File: src/rtl/jzjpcc_mmio_uart_tx_if.sv
// MMIO register pair plus serial line between the jzjpcc core and the UART transmitter.
interface jzjpcc_mmio_uart_tx_if;
   logic [31:0] mmioOutput;  // command word written by the core
   logic [31:0] mmioInput;   // status word read back by the core
   logic        tx;          // serial line, idle high

   // Core side: drives commands, observes status and line
   modport master (
      output mmioOutput,
      input  mmioInput,
      input  tx
   );

   // Transmitter side: consumes commands, drives status and line
   modport slave (
      input  mmioOutput,
      output mmioInput,
      output tx
   );
endinterface

File: src/rtl/jzjpcc_mmio_uart_tx.sv
// 8N1 UART transmitter behind a jzjpcc MMIO register pair, with toggle req/ack
// handshake and a one-byte holding buffer in front of the shifter.
module jzjpcc_mmio_uart_tx #(
   parameter int unsigned CLOCKS_PER_BIT = 434
) (
   input  logic                   clock,
   input  logic                   reset,
   jzjpcc_mmio_uart_tx_if.slave   bus
);

   localparam int unsigned CNT_W = $clog2(CLOCKS_PER_BIT);
   localparam logic [CNT_W-1:0] CNT_MAX = CNT_W'(CLOCKS_PER_BIT - 1);

   typedef enum logic [1:0] {S_IDLE, S_START, S_DATA, S_STOP} state_t;

   state_t           r_state, w_state_nxt;
   logic [7:0]       r_holding, w_holding_nxt;
   logic             r_holding_full, w_holding_full_nxt;
   logic [7:0]       r_shifter, w_shifter_nxt;
   logic [CNT_W-1:0] r_cnt, w_cnt_nxt;
   logic [2:0]       r_bit_idx, w_bit_idx_nxt;
   logic             r_ack, w_ack_nxt;
   logic             r_tog_q;
   logic             r_overrun, w_overrun_nxt;
   logic             r_tx, w_tx_nxt;
   logic             r_busy;

   logic             w_toggle;
   logic             w_pending;
   logic             w_overrun_set;
   logic             w_unused;

   assign w_toggle      = bus.mmioOutput[8];
   assign w_pending     = (w_toggle != r_ack);
   // A toggle edge arriving while the previous request was still unacknowledged
   assign w_overrun_set = (w_toggle != r_tog_q) && (r_tog_q != r_ack);
   assign w_unused      = ^bus.mmioOutput[31:10];

   // Next-state, handshake and datapath logic
   always_comb begin
      w_state_nxt        = r_state;
      w_holding_nxt      = r_holding;
      w_holding_full_nxt = r_holding_full;
      w_shifter_nxt      = r_shifter;
      w_cnt_nxt          = r_cnt;
      w_bit_idx_nxt      = r_bit_idx;
      w_ack_nxt          = r_ack;
      w_overrun_nxt      = r_overrun;
      w_tx_nxt           = 1'b1;

      // Capture only into an empty slot, judged on pre-edge fullness
      if (w_pending && !r_holding_full) begin
         w_holding_nxt      = bus.mmioOutput[7:0];
         w_holding_full_nxt = 1'b1;
         w_ack_nxt          = w_toggle;
      end

      // Set beats clear when both happen together
      if (w_overrun_set) begin
         w_overrun_nxt = 1'b1;
      end else if (bus.mmioOutput[9]) begin
         w_overrun_nxt = 1'b0;
      end

      case (r_state)
         S_IDLE: begin
            if (r_holding_full) begin
               w_state_nxt        = S_START;
               w_shifter_nxt      = r_holding;
               w_holding_full_nxt = 1'b0;
               w_cnt_nxt          = CNT_MAX;
            end
         end
         S_START: begin
            if (r_cnt == '0) begin
               w_state_nxt   = S_DATA;
               w_bit_idx_nxt = 3'd0;
               w_cnt_nxt     = CNT_MAX;
            end else begin
               w_cnt_nxt = r_cnt - CNT_W'(1);
            end
         end
         S_DATA: begin
            if (r_cnt == '0) begin
               w_shifter_nxt = {1'b0, r_shifter[7:1]};
               w_cnt_nxt     = CNT_MAX;
               if (r_bit_idx == 3'd7) begin
                  w_state_nxt = S_STOP;
               end else begin
                  w_bit_idx_nxt = r_bit_idx + 3'd1;
               end
            end else begin
               w_cnt_nxt = r_cnt - CNT_W'(1);
            end
         end
         S_STOP: begin
            if (r_cnt == '0) begin
               w_cnt_nxt = CNT_MAX;
               if (r_holding_full) begin
                  w_state_nxt        = S_START;
                  w_shifter_nxt      = r_holding;
                  w_holding_full_nxt = 1'b0;
               end else begin
                  w_state_nxt = S_IDLE;
               end
            end else begin
               w_cnt_nxt = r_cnt - CNT_W'(1);
            end
         end
         default: begin
            w_state_nxt = S_IDLE;
         end
      endcase

      // Line level follows the state being entered so tx stays registered
      case (w_state_nxt)
         S_START: w_tx_nxt = 1'b0;
         S_DATA:  w_tx_nxt = w_shifter_nxt[0];
         default: w_tx_nxt = 1'b1;
      endcase
   end

   // State and datapath registers
   always_ff @(posedge clock or posedge reset) begin
      if (reset) begin
         r_state        <= S_IDLE;
         r_holding      <= 8'd0;
         r_holding_full <= 1'b0;
         r_shifter      <= 8'd0;
         r_cnt          <= '0;
         r_bit_idx      <= 3'd0;
         r_ack          <= 1'b0;
         r_tog_q        <= 1'b0;
         r_overrun      <= 1'b0;
         r_tx           <= 1'b1;
         r_busy         <= 1'b0;
      end else begin
         r_state        <= w_state_nxt;
         r_holding      <= w_holding_nxt;
         r_holding_full <= w_holding_full_nxt;
         r_shifter      <= w_shifter_nxt;
         r_cnt          <= w_cnt_nxt;
         r_bit_idx      <= w_bit_idx_nxt;
         r_ack          <= w_ack_nxt;
         r_tog_q        <= w_toggle;
         r_overrun      <= w_overrun_nxt;
         r_tx           <= w_tx_nxt;
         r_busy         <= (w_state_nxt != S_IDLE);
      end
   end

   assign bus.mmioInput = {28'd0, r_overrun, r_ack, r_holding_full, r_busy};
   assign bus.tx        = r_tx;

endmodule

File: src/flat_wrapper.sv
// flat-port wrapper written by rule: the top's interface ports become plain ports
module jzjpcc_mmio_uart_tx_flat 
#(
   parameter int unsigned CLOCKS_PER_BIT = 434
)
  (clock, reset, bus_mmioOutput, bus_mmioInput, bus_tx);
  jzjpcc_mmio_uart_tx_if bus_i ();
  input  logic clock;
  input  logic reset;
  input wire logic [$bits(bus_i.mmioOutput)-1:0] bus_mmioOutput;
  output wire logic [$bits(bus_i.mmioInput)-1:0] bus_mmioInput;
  output wire logic [$bits(bus_i.tx)-1:0] bus_tx;
  assign bus_i.mmioOutput = bus_mmioOutput;
  assign bus_mmioInput = bus_i.mmioInput;
  assign bus_tx = bus_i.tx;
  jzjpcc_mmio_uart_tx #(.CLOCKS_PER_BIT(CLOCKS_PER_BIT)) u_core (.clock(clock), .reset(reset), .bus(bus_i));
endmodule
File: config.mk
export PLATFORM = ihp-sg13g2
export DESIGN_NAME = jzjpcc_mmio_uart_tx_flat
export DESIGN_NICKNAME = d
export VERILOG_FILES = /design/src/rtl/jzjpcc_mmio_uart_tx_if.sv /design/src/rtl/jzjpcc_mmio_uart_tx.sv /design/src/flat_wrapper.sv
export SDC_FILE = /design/constraint.sdc
export NUM_CORES = 1
export LEC_CHECK = 0
export BUFFER_PORTS_ARGS = -buffer_cell sg13g2_buf_2
export CAP_MARGIN = 20
export CORE_AREA = 24 24 100 118
export DETAILED_ROUTE_END_ITERATION = 10
export DIE_AREA = 0 0 124 142
export PLACE_DENSITY = 0.84
export REMOVE_ABC_BUFFERS = 1
export SLEW_MARGIN = 20
export SYNTH_ARGS = -nofsm -noshare
export SYNTH_HDL_FRONTEND = slang
export SYNTH_SLANG_ARGS = --single-unit
File: constraint.sdc
create_clock -name clock -period 1.65 [get_ports clock]
set_input_delay 0.165 -clock clock [delete_from_list [all_inputs] [get_ports clock]]
set_output_delay 0.165 -clock clock [all_outputs]
set_load 0.02 [all_outputs]
**After elaboration in Yosys (flattened, before gate mapping)**

Cells that the tools add are included.

- Output and inout port bits: 33
- Input bits: 34
- Bits in registers: 36
- Word-level logic and storage cells: 65

- Equal/unequal tests: 14
- Add/subtract/negate cells: 2
- Reduce and logical (&&, ||, !) cells: 12
- Mux-type cells: 25

Operator list:

| kind | number |
|---|---|
| $mux 8 | 3 |
| $pmux 8 s3 | 1 |
| $mux 9 | 2 |
| $pmux 9 s2 | 1 |
| $mux 2 | 5 |
| $logic_not 9->1 | 1 |
| $mux 3 | 3 |
| $sub 9x1->9 const B | 1 |
| $ne 2x1->1 const B | 4 |
| $pmux 2 s4 | 1 |
| $eq 2x2->1 const B | 3 |
| $mux 1 | 6 |
| $pmux 3 s2 | 1 |
| $reduce_bool 2->1 | 3 |
| $eq 2x1->1 const B | 2 |
| $pmux 1 s2 | 2 |
| $reduce_and 4->1 | 1 |
| $add 3x1->3 const B | 1 |
| $eq 3x3->1 const B | 1 |
| $ne 1x1->1 | 3 |
| $reduce_and 3->1 | 1 |
| $reduce_bool 3->1 | 1 |
| $reduce_or 3->1 | 1 |
| $logic_and 1x1->1 | 2 |
| 3 further kinds | 3 |

**Logic depth before layout (Yosys ltp)**

Gate-level depths: netlist (run 1).

- Depth after elaboration: 6
- Mapped depth: 6
- Depth with buffers taken out: 4

**Least setup slack after synthesis (run 1)**

OpenSTA, ideal clock, no wires.

- Path type: flip-flop to flip-flop
- Start: register u_core.r_cnt[3]
- End: register u_core.r_busy
- Path slack: 619 ps
- Clock period less this slack: 1031 ps
- Setup time: 119 ps
- Data arrival time: 911 ps
- Cell stages (with the launch flop): 5
- Required time: 1531 ps
- Path buffers: 0
- Path through: dfrbpq_1 nor4_2 nand4_1 or2_1 a21o_1

- Cells in the longest elaborated chain, start to end: 4
- Elaborated cells on any way between the ends: 6
- Those cells by class: 4 x mux; 2 x reduce/logical

RTL lines:

| what | line | RTL |
|---|---|---|
| start: declaration | jzjpcc_mmio_uart_tx.sv:20 | `logic [CNT_W-1:0] r_cnt, w_cnt_nxt;` |
| start signal: assignment | jzjpcc_mmio_uart_tx.sv:142 | `r_cnt <= w_cnt_nxt;` |
| $logic_not 9->1 * | jzjpcc_mmio_uart_tx.sv:75, jzjpcc_mmio_uart_tx.sv:84, jzjpcc_mmio_uart_tx.sv:97 |  |
| $mux 2, on equally long branches | jzjpcc_mmio_uart_tx.sv:97, jzjpcc_mmio_uart_tx.sv:84, jzjpcc_mmio_uart_tx.sv:75 |  |
| $pmux 2 s4 * | jzjpcc_mmio_uart_tx.sv:65 | `case (r_state)` |
| $reduce_bool 2->1 * | jzjpcc_mmio_uart_tx.sv:148 | `r_busy <= (w_state_nxt != S_IDLE);` |
| end signal: assignment | jzjpcc_mmio_uart_tx.sv:148 |  |
| end: declaration | jzjpcc_mmio_uart_tx.sv:26 | `logic r_busy;` |

Every way passes the cells marked *; elsewhere a longest branch is shown, timed or not.
A chain may end at the register's enable or synchronous reset.

**Worst setup path in the final report (run 1)**

- Start: register u_core.r_cnt[3]
- End: register u_core.r_shifter[1]

- Cells in the longest elaborated chain, start to end: 3
- Elaborated cells on any way between the ends: 4
- Those cells by class: 2 x eq/ne; 2 x reduce/logical

RTL lines:

| what | line | RTL |
|---|---|---|
| $logic_not 9->1 * | jzjpcc_mmio_uart_tx.sv:84, jzjpcc_mmio_uart_tx.sv:97 |  |
| $ne 2x1->1 (no source line) | - |  |
| $reduce_and 3->1 (no source line) * | - |  |
| end signal: assignment | jzjpcc_mmio_uart_tx.sv:141 | `r_shifter <= w_shifter_nxt;` |
| end: declaration | jzjpcc_mmio_uart_tx.sv:19 | `logic [7:0] r_shifter, w_shifter_nxt;` |

Marks and branches as above.

==> out/qor.txt, run 1 <==
fin crit share = 75.94%
Cell Area, Synth = 3788 µm²
WL per Instance = 25.07 µm
Reg2Reg Launch Point = u_core.r_cnt[3]
crit path launch = u_core.r_cnt[3]
Compound-Gate Fraction of Synth Area = 16.37%
most frequent cells in the layout = dfrbpq_1 (36), tielo (28), o21ai_1 (25)
initial antenna violation count = 0
top cell type's share of synthesized area = 46.56%
starting density of the core = 55.06%
Fillers = 359
post-route setup TNS = 0 ns
fin area = 4108 µm²
Data required, critical path = 1.74 ns
Worst Setup Start Kind = register
post-CTS resize count = 0
simple-gate portion of the synthesized area = 16.62%
CP bufs+invs = 0
first-pass GRT wire length = 10970 µm
gr ovfl total = 0
worst min-delay path class = in -> reg
gr usage total = 5.605%
Vias = 1744
main area contributors after synthesis = dfrbpq_1 (47%), mux2_1 (8.6%), buf_1 (7.3%)
max-fanout violation count = 0
CP Depth = 4
DRC = 0
total CTS buffers = 9
max-capacitance violation count = 0
Rows = 24
Syn Area/Cell = 15.65 µm²
RR Endpoint = u_core.r_shifter[1]
XOR/XNOR Fraction of Synth Area = 1.150%
Bufs on Longest Clock Path = 2
Worst Tran Pin Value = 0.3521 ns
DP Wirelength = 5340 µm
Syn. warnings = 1
Core Area = 6880 µm²
maximum VDD drop = 4709 µV
setup bufs post-CTS = 0
Post-Route WL = 6893 µm
outcome = finished clean
Final Net Count = 307
worst skew pair latency = 0.22 ns
Root Driver = buf_4
Yosys top cell by area = dfrbpq_1
dpl cells = 262
Relative slew margins = 85.96%
final setup fails = 0
post-route minimum period = 1.253 ns
Routed Antenna Nets = 0
CP Capture Type = register
WP data arrival = 1.34 ns
tap cells = 0
largest family of logic cells by synthesized area = simple AND/OR/NAND/NOR gates
H-tree depth = 3
kind of cell adding the most delay to the critical path = simple AND/OR/NAND/NOR gates
RePlAce Congestion = 0.4865
hold_buf cts = 0
clock skew = 0.003683 ns
slowest stage cell, crit path = or4_2
clock transition at the registers of the reported paths = 0.04 ns
Port Buffers = 16
Die Area = 17610 µm²
multiplexer share of the synthesized area = 8.621%
TritonRoute pass-1 iters = 4
peak fanout along the critical path = 6
largest net degree at the start of global routing = 9
Peak Freq = 0.7981 GHz
Finished Layout Cells = 275
CTS tree = built
Reg2Reg Depth = 4
Post-DP Area = 3955 µm²
Layout area overhead = 8.429%
Critical path destination = u_core.r_shifter[1]
worst-path cell chain = or4_2 > nor4_1 > nor2_1 > a22oi_1
register bit total from synthesis = 36
# diodes = 0
Slew Limit Fails = 0
DRT iter0 DRCs = 200
most common library cell in the layout ignoring fill and taps = dfrbpq_1
layout cell share with drive strength beyond 1 = 10.91%
RSZ-0062 raised after global routing = false
num ports = 67
Leak = 193.0 nW
die width = 124 µm
Worst path max stage delay = 0.30 ns
sequential-to-total area share from yosys stat = 46.56%
number of global-route vias before repair = 1754
Vias/cell = 6.342
Main synth FF type = dfrbpq_1
final hold violations = 0
clock sink total = 36
Mapped Cells = 242
critical path class = reg -> reg
Pwr Density = 785.0 nW/µm²
chip height = 142 µm
r2r setup slk = 0.40 ns
Distinct cells, synth = 30
[cell type report]
type | count | area, µm² | share of cell area (%)
Tie cell | 28 | 203.2 | 4.947
Inverter | 14 | 76.20 | 1.855
Timing Repair Buffer | 36 | 292.1 | 7.111
Sequential cell | 36 | 1764 | 42.93
Clock inverter | 4 | 21.77 | 0.5300
Clock buffer | 9 | 130.6 | 3.180
Multi-Input combinational cell | 148 | 1620 | 39.44
[worst register-to-register path, stage delays in order (launching register included)]
cell	delay [ns]
dfrbpq_1	0.23
or4_2	0.31
nor4_1	0.28
nor2_1	0.20
a22oi_1	0.12
[routing by layer]
layer	vias up	part of all wire (%)	routed length [µm]	GRT usage, %
Metal1	884	-	-	-
Metal2	775	52	3618	15.51
Metal3	82	41	2848	7.925
Metal4	3	5.8	402	0
Metal5	-	0.32	22	0
[sequential cells by signal, summed over array words and instances, names as in the netlist]
signal	cells
u_core.r_shifter	8
u_core.r_holding	8
u_core.r_tog_q	1
u_core.r_state	2
u_core.r_cnt	9
u_core.r_overrun	1
u_core.bus.tx	1
u_core.r_ack	1
u_core.r_busy	1
u_core.r_holding_full	1
u_core.r_bit_idx	3
[power breakdown]
part | total, mW | internal, mW | switching [mW]
registers | 1.84 | 1.64 | 0.201
logic | 0.978 | 0.463 | 0.514
clock network | 0.403 | 0.207 | 0.197
[synthesized netlist by cell type, types with 5 or more instances]
cell type and instances:
a21o_1 5, a21oi_1 14, a221oi_1 8, a22oi_1 8, buf_1 38, buf_2 5
dfrbpq_1 36, inv_1 14, mux2_1 18, nand2_1 10, nor2_1 17, nor3_1 9
nor4_1 5, o21ai_1 25, or2_1 5
[kinds of logic after synthesis]
kind of cell,count (synthesis)
flops,36
xor+xnor,3
mux,18
simple gates,67
other cells,1
compound gates,60
buf+inv,57
[metrics by stage]
step,power [mW],hold slack (ns),util (%),setup WS [ns]
after CTS,3.241,0.04719,59.70,0.3842
after global routing,3.429,0.02907,59.70,0.2907
after detailed placement,2.823,0.2824,57.49,0.4015
after floorplan,2.541,0.1972,-,0.4114
final,3.225,0.06201,59.70,0.3970
after global placement,2.763,0.2803,57.49,0.4375
[worst min-delay path by stage]
stage                     depth (start not counted)              start                to  slack, ns
after floorplan                                   0  bus_mmioOutput[8]    u_core.r_tog_q       0.20
after global placement                            2   u_core.r_overrun  u_core.r_overrun       0.28
after detailed placement                          2   u_core.r_overrun  u_core.r_overrun       0.28
after CTS                                         1  bus_mmioOutput[8]    u_core.r_tog_q       0.05
after global routing                              1  bus_mmioOutput[8]    u_core.r_tog_q       0.03
final                                             1  bus_mmioOutput[8]    u_core.r_tog_q       0.06
(Power assumes the default switching activity.)
==> run 2, diff against run 1 <==
--- a/config.mk
+++ b/config.mk
@@ -5,12 +5,13 @@
 export SDC_FILE = /design/constraint.sdc
 export NUM_CORES = 1
 export LEC_CHECK = 0
+export ABC_AREA = 1
 export BUFFER_PORTS_ARGS = -buffer_cell sg13g2_buf_2
 export CAP_MARGIN = 20
-export CORE_AREA = 24 24 100 118
+export CORE_AREA = 24 24 103 122
 export DETAILED_ROUTE_END_ITERATION = 10
-export DIE_AREA = 0 0 124 142
-export PLACE_DENSITY = 0.84
+export DIE_AREA = 0 0 127 146
+export PLACE_DENSITY = 0.75
 export REMOVE_ABC_BUFFERS = 1
 export SLEW_MARGIN = 20
 export SYNTH_ARGS = -nofsm -noshare
==> constraint.sdc (replaced) <==
create_clock -name clock -period 1 [get_ports clock]
set_input_delay 0.1 -clock clock [delete_from_list [all_inputs] [get_ports clock]]
set_output_delay 0.1 -clock clock [all_outputs]
set_load 0.02 [all_outputs]
==> run 2 against run 1 <==
  * The flow now finishes with violations (negative setup slack)
  * Setup slack lost 0.57 ns
  * Critical path depth grew 6
  * Non-clock buffer count grew 17
  * Maximum frequency grew 6.8%
  * Via count shrank 19%
  * Clock-buffer cell count is the same
  * Register-to-register slack lost 0.57 ns
  * Worst hold slack gained 0.0035 ns
  * Power grew 5.4%
  * Combinational power shrank 54%
  * Sequential power grew 23%
  * Largest cell class unchanged
  * Largest power group unchanged
  * Highest routed layer is now Metal4
==> out/qor.txt, run 2 <==
outcome = finished with violations
Metal4 Track Usage GR = 0.04954%
register bit total from synthesis = 36
H-tree depth = 3
die width = 127 µm
Layout area overhead = 19.45%
Metal3 usage in global routing = 6.442%
Relative slew margins = 91.81%
layout cell share with drive strength beyond 1 = 21.25%
RePlAce Congestion = 0.5003
clock sink total = 36
synth cell count leaders = dfrbpq_1 (36), buf_1 (35), nand2_1 (30), inv_1 (27), mux2_1 (15)
tap cells = 0
busiest grt layer = Metal2
Mapped Cells = 215
Root Driver = buf_4
critical path class = reg -> reg
Worst Tran Pin Value = 0.2053 ns
Die Area = 18540 µm²
TritonRoute pass-1 iters = 4
most common library cell in the layout ignoring fill and taps = dfrbpq_1
Core Util, Final = 53.93%
peak fanout along the critical path = 4
initial antenna violation count = 0
Syn. warnings = 1
chip height = 146 µm
Cell Area, Synth = 3358 µm²
worst skew pair latency = 0.22 ns
fin area = 4012 µm²
gr usage total = 4.549%
max-capacitance violation count = 0
Routed Antenna Nets = 0
most flop-heavy register = u_core.r_cnt
DP Wirelength = 4573 µm
Main synth FF type = dfrbpq_1
Slew Limit Fails = 0
CTS tree = built
Peak Freq = 0.8525 GHz
main area contributors after synthesis = dfrbpq_1 (53%), mux2_1 (8.1%), buf_1 (7.6%)
first-pass GRT wire length = 9122 µm
Final Net Count = 305
sequential-to-total area share from yosys stat = 52.52%
Syn Area/Cell = 15.62 µm²
Largest regs = u_core.r_cnt: 9 flops, u_core.r_holding: 8 flops, u_core.r_shifter: 8 flops
DRT iter0 DRCs = 52
Vias/cell = 5.176
clock skew = 0.007198 ns
WP data arrival = 1.27 ns
Worst Setup Start Kind = register
Port Buffers = 16
Rows = 25
max-fanout violation count = 0
GR Util Metal2 = 12.34%
RSZ-0062 raised after global routing = true
CP Capture Type = register
Leak = 237.5 nW
Yosys top cell by area = dfrbpq_1
Distinct cells, synth = 23
Metal3 WL = 2169 µm
worst min-delay path class = in -> reg
top cell type's share of synthesized area = 52.52%
Pwr Density = 847.3 nW/µm²
DRC = 0
starting density of the core = 45.15%
most numerous cell in the Yosys netlist = dfrbpq_1
post-route minimum period = 1.173 ns
num ports = 67
# diodes = 0
Fillers = 415
WL per Instance = 21.46 µm
largest net degree at the start of global routing = 9
total CTS buffers = 9
Vias = 1413
fin crit share = 117.3%
maximum VDD drop = 10880 µV
Bufs on Longest Clock Path = 2
Routed Metal2 length = 3429 µm
worst setup margin = -0.1730 ns
Metal4 WL = 259 µm
final hold violations = 0
most frequent cells in the layout = dfrbpq_1 (34), nand2_1 (29), tielo (28)
clock transition at the registers of the reported paths = 0.04 ns
Post-DP Area = 3743 µm²
violated checks = negative setup slack
number of global-route vias before repair = 1444
Core Area = 7439 µm²
gr ovfl total = 0
Data required, critical path = 1.10 ns
Post-Route WL = 5858 µm
Largest register FFs = 9
final setup fails = 21
## run 2: worst max-delay path, cell delays in order, from the launching register on
cell and delay [ns]:
dfrbpq_1 0.18, nor2_2 0.06, nand3_1 0.11, nor3_2 0.15
nand2_2 0.13, o21ai_1 0.12, nand2_1 0.09, nor2b_2 0.07
inv_2 0.04, nor2_2 0.06, a21oi_1 0.04
## run 2: cells by family (layout without fill, tap and decap cells)
family	Yosys count	after routing	synth area share (%)
DFF	36	36	52.52
and+or+nand+nor	70	70	18.26
muxes	15	15	8.104
AOI/OAI and AO/OA	27	27	7.664
buffers and inverters	64	95	12.37
other	1	28	0.2161
xor gates and xnor gates	2	2	0.8645
## run 2: timing repair
item | in CTS | in global routing
endpoints found under the hold margin | 1 | 0
setup buffers | 3 | 1
pin swaps | 5 | 3
setup endpoints to repair | 21 | 24
hold buffers | 1 | 0
gates resized for setup | 11 | 7
## run 2: power by group
group	internal, mW	switching, mW
Sequential	2.18	0.0882
Clock	0.341	0.338
Combinational	0.247	0.202
Total	2.77	0.628
## run 2: worst paths after layout
check / cells after the start / start / end / slack, ns
max in group asynchronous: 4 / reset / u_core.r_holding[1] / 0.51
min in group asynchronous: 2 / reset / u_core.r_bit_idx[1] / 0.25
hold reg to reg: 2 / u_core.r_cnt[8] / u_core.r_cnt[8] / 0.31
setup reg to reg: 10 / u_core.r_cnt[0] / u_core.bus.tx / -0.17
hold / removal: 2 / bus_mmioOutput[4] / u_core.r_holding[4] / 0.07
setup / recovery: 10 / u_core.r_cnt[0] / u_core.bus.tx / -0.17
## run 2: area by class of cell
cell class                      count  area (µm²)  area share, %
Timing Repair Buffer               53       513.5          12.80
Multi-Input combinational cell    114        1190          29.67
Clock buffer                        9       130.6          3.256
Sequential cell                    36        1767          44.05
Clock inverter                      4       21.77         0.5427
Inverter                           29       185.1          4.613
Tie cell                           28       203.2          5.066
## run 2: stage by stage
| stage | hold WS, ns | cells | total power, mW | worst slack [ns] | TNS, ns |
|---|---|---|---|---|---|
| floorplan | 0.1322 | 207 | 2.598 | -0.1471 | -1.403 |
| global placement | 0.2156 | 256 | 2.716 | -0.09399 | -1.040 |
| detailed placement | 0.2152 | 256 | 2.734 | -0.1492 | -1.920 |
| CTS | 0.05509 | 273 | 3.417 | -0.1561 | -1.897 |
| global route | 0.04541 | 273 | 3.542 | -0.2896 | -4.301 |
| finish | 0.06547 | 273 | 3.399 | -0.1730 | -1.912 |
## run 2: routing by layer
metal	up-vias	share of wire, %
Metal3	43	37
Metal4	0	4.4
Metal1	783	-
Metal2	587	59
Metal5	-	0
